--- src/rtl/pool_row_fifo_pkg.sv ---
// Shared definitions for the pooling-row FIFO: default element width,
// a constant-friendly clog2 and the lane packing offset helper.
package pool_row_fifo_pkg;

  localparam int DATA_WIDTH_DEF = 16;

  // Ceiling log2. Usable in parameter context; clog2(1) = 0.
  function automatic int clog2(input int n);
    int r;
    r = 0;
    for (int i = 0; i < 31; i++) begin
      if ((1 << i) < n) r = i + 1;
    end
    return r;
  endfunction

  // LSB position of lane k inside a LANES*dw packed word.
  function automatic int lane_lsb(input int lane, input int dw);
    return lane * dw;
  endfunction

endpackage

--- src/rtl/pool_row_fifo_wrap_ptr.sv ---
// Modulo-DEPTH pointer. clr wins over inc; wraps DEPTH-1 -> 0 so
// non-power-of-2 depths never address past the last entry.
module fifo_wrap_ptr #(
  parameter int DEPTH      = 10,
  parameter int ADDR_WIDTH = 4
) (
  input  logic                  clk,
  input  logic                  rst_n,
  input  logic                  clr,
  input  logic                  inc,
  output logic [ADDR_WIDTH-1:0] ptr
);

  localparam logic [ADDR_WIDTH-1:0] LAST = ADDR_WIDTH'(DEPTH - 1);

  // Pointer register with explicit wrap at the last entry.
  always_ff @(posedge clk or negedge rst_n) begin
    if (!rst_n) begin
      ptr <= '0;
    end else if (clr) begin
      ptr <= '0;
    end else if (inc) begin
      ptr <= (ptr == LAST) ? '0 : ptr + 1'b1;
    end
  end

endmodule

--- src/rtl/pool_row_fifo.sv ---
// Multi-lane row FIFO between the conv/pool combiner and the next-row
// pooling compare. All lanes share one pair of pointers and one count.
module pool_row_fifo
  import pool_row_fifo_pkg::*;
#(
  parameter int DATA_WIDTH = DATA_WIDTH_DEF,
  parameter int LANES      = 4,
  parameter int DEPTH      = 10,
  parameter int AF_LEVEL   = DEPTH - 1,
  localparam int ADDR_WIDTH = clog2(DEPTH),
  localparam int CNT_WIDTH  = clog2(DEPTH + 1)
) (
  input  logic                        clk,
  input  logic                        rst_n,
  input  logic                        flush,
  input  logic                        in_valid,
  output logic                        in_ready,
  input  logic [LANES*DATA_WIDTH-1:0] in_data,
  output logic                        out_valid,
  input  logic                        out_ready,
  output logic [LANES*DATA_WIDTH-1:0] out_data,
  output logic [CNT_WIDTH-1:0]        count,
  output logic                        full,
  output logic                        empty,
  output logic                        almost_full,
  output logic                        overflow_err
);

  localparam logic [CNT_WIDTH-1:0] DEPTH_CNT = CNT_WIDTH'(DEPTH);
  localparam logic [CNT_WIDTH-1:0] AF_CNT    = CNT_WIDTH'(AF_LEVEL);

  logic [LANES*DATA_WIDTH-1:0] mem [DEPTH];
  logic [ADDR_WIDTH-1:0]       wr_ptr;
  logic [ADDR_WIDTH-1:0]       rd_ptr;
  logic                        wr_en;
  logic                        rd_en;

  // Status flags are pure decodes of the occupancy count.
  always_comb begin
    full        = (count == DEPTH_CNT);
    empty       = (count == '0);
    almost_full = (count >= AF_CNT);
    in_ready    = !full;
    out_valid   = !empty;
    // Flush swallows any transfer offered in the same cycle.
    wr_en       = in_valid && in_ready && !flush;
    rd_en       = out_valid && out_ready && !flush;
    out_data    = empty ? '0 : mem[rd_ptr];
  end

  fifo_wrap_ptr #(.DEPTH(DEPTH), .ADDR_WIDTH(ADDR_WIDTH)) u_wr_ptr (
    .clk   (clk),
    .rst_n (rst_n),
    .clr   (flush),
    .inc   (wr_en),
    .ptr   (wr_ptr)
  );

  fifo_wrap_ptr #(.DEPTH(DEPTH), .ADDR_WIDTH(ADDR_WIDTH)) u_rd_ptr (
    .clk   (clk),
    .rst_n (rst_n),
    .clr   (flush),
    .inc   (rd_en),
    .ptr   (rd_ptr)
  );

  // Storage is deliberately not reset; empty gating hides stale contents.
  always_ff @(posedge clk) begin
    if (wr_en) mem[wr_ptr] <= in_data;
  end

  // Occupancy count and sticky overflow; flush clears both.
  always_ff @(posedge clk or negedge rst_n) begin
    if (!rst_n) begin
      count        <= '0;
      overflow_err <= 1'b0;
    end else if (flush) begin
      count        <= '0;
      overflow_err <= 1'b0;
    end else begin
      if (in_valid && full) overflow_err <= 1'b1;
      case ({wr_en, rd_en})
        2'b10:   count <= count + 1'b1;
        2'b01:   count <= count - 1'b1;
        default: count <= count;
      endcase
    end
  end

endmodule
--- config.mk ---
export PLATFORM = asap7
export DESIGN_NAME = pool_row_fifo
export DESIGN_NICKNAME = d
export VERILOG_FILES = /design/src/rtl/pool_row_fifo_pkg.sv /design/src/rtl/pool_row_fifo_wrap_ptr.sv /design/src/rtl/pool_row_fifo.sv
export SDC_FILE = /design/constraint.sdc
export NUM_CORES = 1
export LEC_CHECK = 0
export BUFFER_PORTS_ARGS = -buffer_cell BUFx2_ASAP7_75t_R
export CELL_PAD_IN_SITES_DETAIL_PLACEMENT = 1
export CELL_PAD_IN_SITES_GLOBAL_PLACEMENT = 2
export CORE_ASPECT_RATIO = 0.75
export CORE_MARGIN = 1
export CORE_UTILIZATION = 42
export CORNER = BC
export CTS_BUF_LIST = BUFx8_ASAP7_75t_R
export DETAILED_ROUTE_END_ITERATION = 12
export HOLD_SLACK_MARGIN = 2.0
export PLACE_DENSITY = 0.84
export SLEW_MARGIN = 20
export SYNTH_ARGS = -nofsm -noshare
export SYNTH_HDL_FRONTEND = slang
export SYNTH_SLANG_ARGS = --single-unit
--- constraint.sdc ---
# times in ps, capacitances in fF
create_clock -name clk -period 320 [get_ports clk]
set_input_delay 32 -clock clk [delete_from_list [all_inputs] [get_ports clk]]
set_output_delay 32 -clock clk [all_outputs]
set_load 10 [all_outputs]
==> After elaboration in Yosys (flattened, before gate mapping) <==
Memories as Yosys holds them, arrays and structs flattened.
Cells that the tools add are included.
W data, S select, Z words.
{ "classes": {"add_sub_neg": 4, "magnitude_cmp": 1, "n_eq_ne": 5, "mux": 13, "n_reduce_logical": 13} }
{ "ops": {"columns": ["op", "n"], "rows": [
  ["$mux W64", 1],
  ["$mux W4", 7],
  ["$add A4 B1 Y4 const B", 3],
  ["$eq A4 B4 Y1 const B", 3],
  ["$pmux W4 S2", 1],
  ["$reduce_bool A2 Y1", 3],
  ["$logic_and A1 B1 Y1", 5],
  ["$ge A4 B4 Y1 const B", 1],
  ["$logic_not A4 Y1", 1],
  ["$mux W1", 4],
  ["$sub A4 B1 Y4 const B", 1],
  ["$logic_not A1 Y1", 3],
  ["$reduce_bool A3 Y1", 1],
  ["$eq A2 B1 Y1 const B", 1],
  ["$eq A2 B2 Y1 const B", 1]
]} }
{ "totals": {"reg_bits": 13, "ramBits": 640, "input_bits": 69, "out_inout_bits": 74, "memories": 1} }
{ "mem_list": {"columns": ["memory", "depth", "width", "rd", "rd_clocked_by_memory_dff", "wr", "line_no", "rtl"], "rows": [
  ["mem", 10, 64, 1, 0, 1, "pool_row_fifo.sv:32", "logic [LANES*DATA_WIDTH-1:0] mem [DEPTH];"]
]} }

==> Logic depth before layout (Yosys ltp) <==
Gate-level depths: netlist of the first run.
{ "depth": {"word_depth": 7, "ltp_mapped": 9, "ltp_nobuf": 7} }

==> Modules after synthesis <==
A second synthesis of the first run with hierarchy kept.
{ "hier_totals": {"hier_cells": 3410, "hier_area_um2": 440.506} }
{ "by_module_without_submodules": {"columns": ["mod", "n_inst", "cells_per_inst", "area_per_inst_um2"], "rows": [
  ["pool_row_fifo", 1, 3358, 433.653],
  ["fifo_wrap_ptr", 2, 26, 3.426]
]} }

==> Least setup slack after synthesis of the first run <==
Ideal clock, no wire load.
{ "synth_timing": {"path_kind": "flip-flop to output port", "from": "register count[3]", "to": "output port out_data[10]", "arrival_time_ps": 236.3, "t_required_ps": 288.0, "path_slack_ps": 51.7, "stages_incl_launch_ff": 8, "cell_sequence": "DFFASRHQNx1 AND4x1 BUFx2 INVx1 BUFx2 BUFx2 OA211x2 AO22x1"} }
{ "synth_between": {"elab_chain_len": 2} }
{ "synth_rtl": {"columns": ["item", "line_no", "rtl"], "rows": [
  ["start, declared", "pool_row_fifo.sv:22", "output logic [CNT_WIDTH-1:0] count,"],
  ["start signal, assigned", "pool_row_fifo.sv:83", "2'b10: count <= count + 1'b1;"],
  ["start signal, assigned", "pool_row_fifo.sv:84", "2'b01: count <= count - 1'b1;"],
  ["start signal, assigned", "pool_row_fifo.sv:85", "default: count <= count;"],
  ["$logic_not A4 Y1", "pool_row_fifo.sv:41", "empty = (count == '0);"],
  ["named net empty", "pool_row_fifo.sv:24", "output logic empty,"],
  ["$mux W64", "pool_row_fifo.sv:48", "out_data = empty ? '0 : mem[rd_ptr];"],
  ["end, declared", "pool_row_fifo.sv:21", "output logic [LANES*DATA_WIDTH-1:0] out_data,"]
]} }
The timed path passes the listed nets, and every way through them passes these cells.

==> Worst setup path after layout of the first run <==
{ "layout_timing": {"from": "register u_rd_ptr.ptr[0]", "to": "output port out_data[26]"} }
{ "layout_between": {"elab_chain_len": 2} }
{ "layout_rtl": {"columns": ["item", "line_no", "rtl"], "rows": [
  ["start, declared", "pool_row_fifo_wrap_ptr.sv:11", "output logic [ADDR_WIDTH-1:0] ptr"],
  ["start signal, assigned", "pool_row_fifo_wrap_ptr.sv:23", "ptr <= (ptr == LAST) ? '0 : ptr + 1'b1;"],
  ["$mem_v2 Z10 W64", null, null],
  ["$mux W64", "pool_row_fifo.sv:48", null]
]} }
No other way between the ends.

==> results of run 1 <==
[flip-flops by register name (all words and copies together) (netlist names)]
signal	count
count	4
u_wr_ptr.ptr	4
mem	640
overflow_err	1
u_rd_ptr.ptr	4
[worst max-delay path, cell delays in order, from the launching register on]
cell	delay, ps
DFFASRHQNx1	50
INVx3	20
BUFx12f	19
BUFx12f	20
NAND2x1	6
OA211x2	28
OR4x1	30
AO22x1	22
BUFx6f	17
[synthesized netlist by cell type (3+ instances only)]
| cell | n | area [um^2] |
|---|---|---|
| BUFx12f | 6 | 1.57 |
| BUFx4f | 11 | 1.28 |
| OR3x1 | 5 | 0.437 |
| XNOR2x2 | 3 | 0.481 |
| AND3x1 | 4 | 0.350 |
| AND4x1 | 3 | 0.306 |
| OR5x1 | 4 | 0.467 |
| NOR2x1 | 390 | 34.1 |
| AND5x1 | 3 | 0.350 |
| BUFx3 | 39 | 3.41 |
| OAI21x1 | 6 | 0.700 |
| OA21x2 | 264 | 26.9 |
| NAND2x1 | 582 | 50.9 |
| AO22x1 | 65 | 8.53 |
| AO21x1 | 387 | 33.9 |
| BUFx2 | 265 | 19.3 |
| OR4x1 | 70 | 7.14 |
| BUFx6f | 10 | 1.46 |
| DFFASRHQNx1 | 13 | 4.93 |
| INVx1 | 338 | 14.8 |
| DFFHQNx1 | 640 | 187 |
| AND2x2 | 11 | 0.962 |
| OA211x2 | 320 | 37.3 |
[routing by layer]
layer | routed length, um | vias up | track usage
M5 | 205 | 0 | 0.0168
M3 | 4490 | 1354 | 0.184
M6 | 0 | 0 | 0
M7 | 0 | - | 0
M1 | - | 11800 | -
M2 | 4760 | 17200 | 0.275
M4 | 917 | 194 | 0.0272
[cell families after synthesis]
kind of cell / count (synthesis) / synth area share
flops: 653 / 0.437
buf+inv: 669 / 0.0955
simple gates: 1076 / 0.219
fa+ha+maj: 1 / 0.000466
compound gates: 1048 / 0.247
other cells: 1 / 0.0000998
xor+xnor: 3 / 0.00110
[through the flow]
stage	hold slack, ps	area, um^2
2_1_floorplan	15.1	439
3_3_place_gp	37.4	443
3_5_place_dp	36.8	443
4_1_cts	2.01	487
5_1_grt	3.60	491
6_report	9.46	491
[cells in the final DEF (no fill, tap or decap), drive strengths merged, types with 3 or more instances in the layout]
master and instances:
DFFASRHQN 13, DFFHQN 640, NAND2 582, AO22 65, AND2 13, INV 378
OA211 320, TIEHI 13, OAI21 6, OR3 5, AND3 4, NOR2 391
OR4 70, OA21 264, BUF 580, OR5 4, AND5 4, AO21 387
AND4 3, XNOR2 3
[final cells by class]
| cell class | instances | area share |
|---|---|---|
| Multi-Input combinational cell | 2129 | 0.420 |
| Sequential cell | 653 | 0.390 |
| Timing Repair Buffer | 483 | 0.105 |
| Clock buffer | 97 | 0.0345 |
| Inverter | 338 | 0.0303 |
| Tap cell | 258 | 0.0153 |
| Clock inverter | 40 | 0.00404 |
| Tie cell | 13 | 0.00116 |
[path summary, 6_finish.rpt]
kind                       cells after the start  slack, ps                           to                   startpoint
max                                            8        -16                 out_data[26]  u_rd_ptr.ptr[0]$_DFFE_PN0P_
min                                            4          9         mem[9][18]$_DFFE_PP_                  in_data[18]
max reg2reg                                    8         23         mem[9][43]$_DFFE_PP_         count[2]$_DFFE_PN0P_
min reg2reg                                    2         45          mem[7][7]$_DFFE_PP_          mem[7][7]$_DFFE_PP_
max in group asynchronous                      6        283  u_wr_ptr.ptr[1]$_DFFE_PN0P_                        rst_n
min in group asynchronous                      6         19         count[3]$_DFFE_PN0P_                        rst_n
[report_power, final]
group | switching [mW] | leakage, nW | total [mW] | internal [mW]
Combinational | 2.72 | 229 | 5.35 | 2.63
Sequential | 0.478 | 88.5 | 4.60 | 4.13
Clock | 1.14 | 15.7 | 2.54 | 1.39
Total | 4.34 | 333 | 12.5 | 8.15
[what timing repair did]
| item | CTS | global route |
|---|---|---|
| cloned | 12 | 9 |
| gates resized for setup | 241 | 57 |
| pin swaps | 7 | 9 |
| setup buffers | 22 | 18 |
| hold buffers | 183 | 0 |
| endpoints found under the hold margin | 659 | 0 |
| setup endpoints to repair | 64 | 64 |
==> out/results.ini, run 1 <==
[outcome]
status = finished, violations left
violations = setup timing

[placement]
port_buffers = 142
place_inst = 3631
dp_worst_setup_slack_ps = 30.4
hpwl_mm = 6.18
gp_congestion = 0.540

[finish]
seqCellArea_um2 = 192
antenna_cells = 0
fill_cells = 6678
layout-drive-gt1-share = 0.325
area_growth_pct = 12.1
stdcell_count = 4011
multi_input_area_um2 = 206
layout.nets = 3764
fin_util = 0.474

[synth]
syn_area_um2 = 438
postSynthCellCount = 3451
synth_flop_cell = DFFHQNx1
syn_area_per_cell_um2 = 0.127
synthArstFlopShare = 0.0199
yosysWarnings = 1
yosysUniqueCellTypes = 35
ys_seq_area_frac = 0.437
ys_seq_elements = 653

[critical_path]
arrival_ps = 304
end_kind = primary output
start_kind = flip-flop
crit_type = flip-flop to primary output
critPathMaxFanout = 12
cp.required_ps = 288

[sta]
post-route-period-util = 1.05
rsz0062_at_grt = yes
fin_worst_skew_ps = 4.71
tightestPinTransition_ps = 138
final-setup-viol-count = 64
fin_crit_ps = 336
setup_tns_ps = -554
worst_slack_ps = -16.0
maxSlewHeadroom = 0.568
slew_viol_final = 0
hold_viol_final = 0
clock.fmax_mhz = 2980

[grt]
track_usage = 0.102
grt_overflow = 0
grt_pass1_vias = 27400
grt_max_degree = 73
grt_pass1_wl_mm = 15.3

[clock_network]
cts_tree = done
cts_buffers = 76
clk_pin_slew_ps = 13
clock-sinks = 653
cts_buffer_depth = 3
htree_levels = 3
cts_root_buf = BUFx8
clock_latency_ps = 73

[pwr]
p_per_area_nw_per_um2 = 25400
finalPower_mw = 12.5
vdd_drop_max_v = 0.00971
power.leakage_nw = 333

[route]
dr.pass1.iters = 4
drtAntennaViolNets = 0
finalWirelength_mm = 10.4
drtIter0Drc = 582
vias = 30600
avgViaCountPerCell = 7.63
wl_per_cell_um = 2.58
drcViolationCount = 0

[hold_path]
hold_path_class = input port to flip-flop

[die]
die_w_um = 39.3
ios = 143
start_util = 0.423
core_area_um2 = 1040
dieArea_um2 = 1180
die_y_um = 30.0
rows = 103

[flow_run]
max_cap_violations = 0

No activity file was read; power rests on OpenSTA's default activity.
==> run 2: changes to the inputs <==
- CORE_MARGIN: 1 -> 1.2
- PLACE_DENSITY: 0.84 -> unset
- PLACE_DENSITY_LB_ADDON: unset -> 0.1
==> out/results.ini, run 2 (same netlist as run 1, synthesis figures left out) <==
[outcome]
status = finished, violations left
violations = setup timing

[grt]
grt_pass1_wl_mm = 17.1
grt_overflow = 0
track_usage = 0.112
grt_max_degree = 47
grt_pass1_vias = 29100

[finish]
largest_reg_flops = 640
layout.nets = 3789
final_cell_mix = DFFHQNx1 (640), NAND2x1 (576), NOR2x1 (389)
area_growth_pct = 13.4
multi_input_area_um2 = 207
antenna_cells = 0
stdcell_count = 4036
stdcell_area_um2 = 497
regMostFlops = mem
final_common_cell = DFFHQNx1
seqCellArea_um2 = 192
fill_cells = 6577
layout-drive-gt1-share = 0.335
fin_util = 0.480

[critical_path]
start_kind = flip-flop
end_kind = primary output
r2r_cells = 9
worst-r2r-setup-slack_ps = 37
r2r-end = mem[6][6]$_DFFE_PP_
worstReg2RegStart = count[2]$_DFFE_PN0P_
arrival_ps = 304
crit_type = flip-flop to primary output
critPathMaxFanout = 19
cp.required_ps = 288

[route]
wl_m4_mm = 1.01
wl_per_cell_um = 2.91
wl_m2_mm = 5.19
vias = 31600
drtAntennaViolNets = 0
avgViaCountPerCell = 7.84
dr.pass1.iters = 6
wl_m3_mm = 5.29
finalWirelength_mm = 11.7
drtIter0Drc = 619
drcViolationCount = 0

[sta]
hold_viol_final = 0
worst_slack_ps = -15.6
setup_tns_ps = -522
clock.fmax_mhz = 2980
final-setup-viol-count = 64
slew_viol_final = 0
fin_crit_ps = 336
fin_worst_skew_ps = 5.15
post-route-period-util = 1.05
rsz0062_at_grt = yes
fin_hold_ws_ps = 10.1
maxSlewHeadroom = 0.590
tightestPinTransition_ps = 131

[hold_path]
hold_path_class = input port to flip-flop
hold_end = mem[8][58]$_DFFE_PP_
holdCritStartpoint = in_data[58]
holdPathStages = 4

[die]
core_area_um2 = 1030
start_util = 0.424
die_w_um = 39.7
dieArea_um2 = 1210
die_y_um = 30.4
ios = 143
rows = 103

[flow_run]
max_cap_violations = 0

[clock_network]
cts_root_buf = BUFx8
cts_buffer_depth = 3
cts_tree = done
cts_buffers = 76
clock_latency_ps = 71
htree_levels = 3
clk_pin_slew_ps = 12
clock-sinks = 653

[pwr]
power.leakage_nw = 342
p_per_area_nw_per_um2 = 25800
p_sw_frac = 0.350
p_sw_mw = 4.47
pwr-share-clk = 0.199
power.internal_mw = 8.33
p_seq_frac = 0.360
vdd_drop_max_v = 0.0103
finalPower_mw = 12.8
pwr-share-comb = 0.441

[placement]
postPlaceCellArea_um2 = 446
hpwl_mm = 6.89
place_inst = 3668
gp_congestion = 0.549
port_buffers = 142
dp_worst_setup_slack_ps = 31.5

-- run 2: cell types whose count changed in the layout (fill, tap and decap cells not counted), moves of 5 or more --
cell / previous run / this run
BUFx3: 65 / 96
BUFx2: 261 / 233
AO22x1: 56 / 35
AO22x2: 9 / 30
BUFx12f: 26 / 38
BUFx6f: 107 / 113
INVx1: 364 / 369
-- run 2: critical path, stage by stage, from the launching register on --
cell and delay [ps]:
DFFASRHQNx1 45, BUFx3 20, INVx6 11, BUFx12f 18, BUFx12f 20, NAND2x1 8
OA211x2 27, OR4x1 28, AO22x2 21, BUFx6f 17
-- run 2: timing repair --
| item | 4_1_cts | 5_1_grt |
|---|---|---|
| endpoints found under the setup margin | 64 | 64 |
| hold buffers | 155 | 0 |
| cloned | 17 | 16 |
| endpoints found under the hold margin | 659 | 0 |
| setup buffers | 21 | 22 |
| gates resized for setup | 237 | 119 |
| pin swaps | 12 | 16 |
-- run 2: how the worst max path moves through the flow --
stage / startpoint / slack (ps) / cells past startpoint / to
floorplan: count[3]$_DFFE_PN0P_ / 52 / 7 / out_data[10]
global placement: u_rd_ptr.ptr[1]$_DFFE_PN0P_ / 32 / 7 / out_data[41]
detailed placement: u_rd_ptr.ptr[1]$_DFFE_PN0P_ / 32 / 7 / out_data[38]
CTS: u_rd_ptr.ptr[0]$_DFFE_PN0P_ / -23 / 8 / out_data[34]
global route: u_rd_ptr.ptr[0]$_DFFE_PN0P_ / -27 / 9 / out_data[56]
finish: u_rd_ptr.ptr[0]$_DFFE_PN0P_ / -16 / 9 / out_data[56]
-- run 2: layout make-up --
type,instances,area share
multi-input combinational,2130,0.416
sequential,653,0.385
timing repair buffer,507,0.114
clock buffer,98,0.0345
inverter,338,0.0300
tap,258,0.0151
clock inverter,39,0.00361
tie,13,0.00114
-- run 2: metal layers --
metal | GRT usage | part of all wire | vias up
M7 | 0 | 0 | -
M6 | 0 | 0 | 2
M5 | 0.0176 | 0.022 | 2
M4 | 0.0302 | 0.086 | 219
M3 | 0.212 | 0.45 | 1447
M2 | 0.291 | 0.44 | 18100
M1 | - | - | 11900
-- run 2: power by group through the flow --
stage	clock network [mW]	logic, mW	registers, mW
finish	2.55	5.64	4.61
global route	2.68	5.86	4.65
CTS	2.58	5.26	4.61
detailed placement	0	4.55	4.72
global placement	0	4.54	4.71
floorplan	0	3.85	4.66
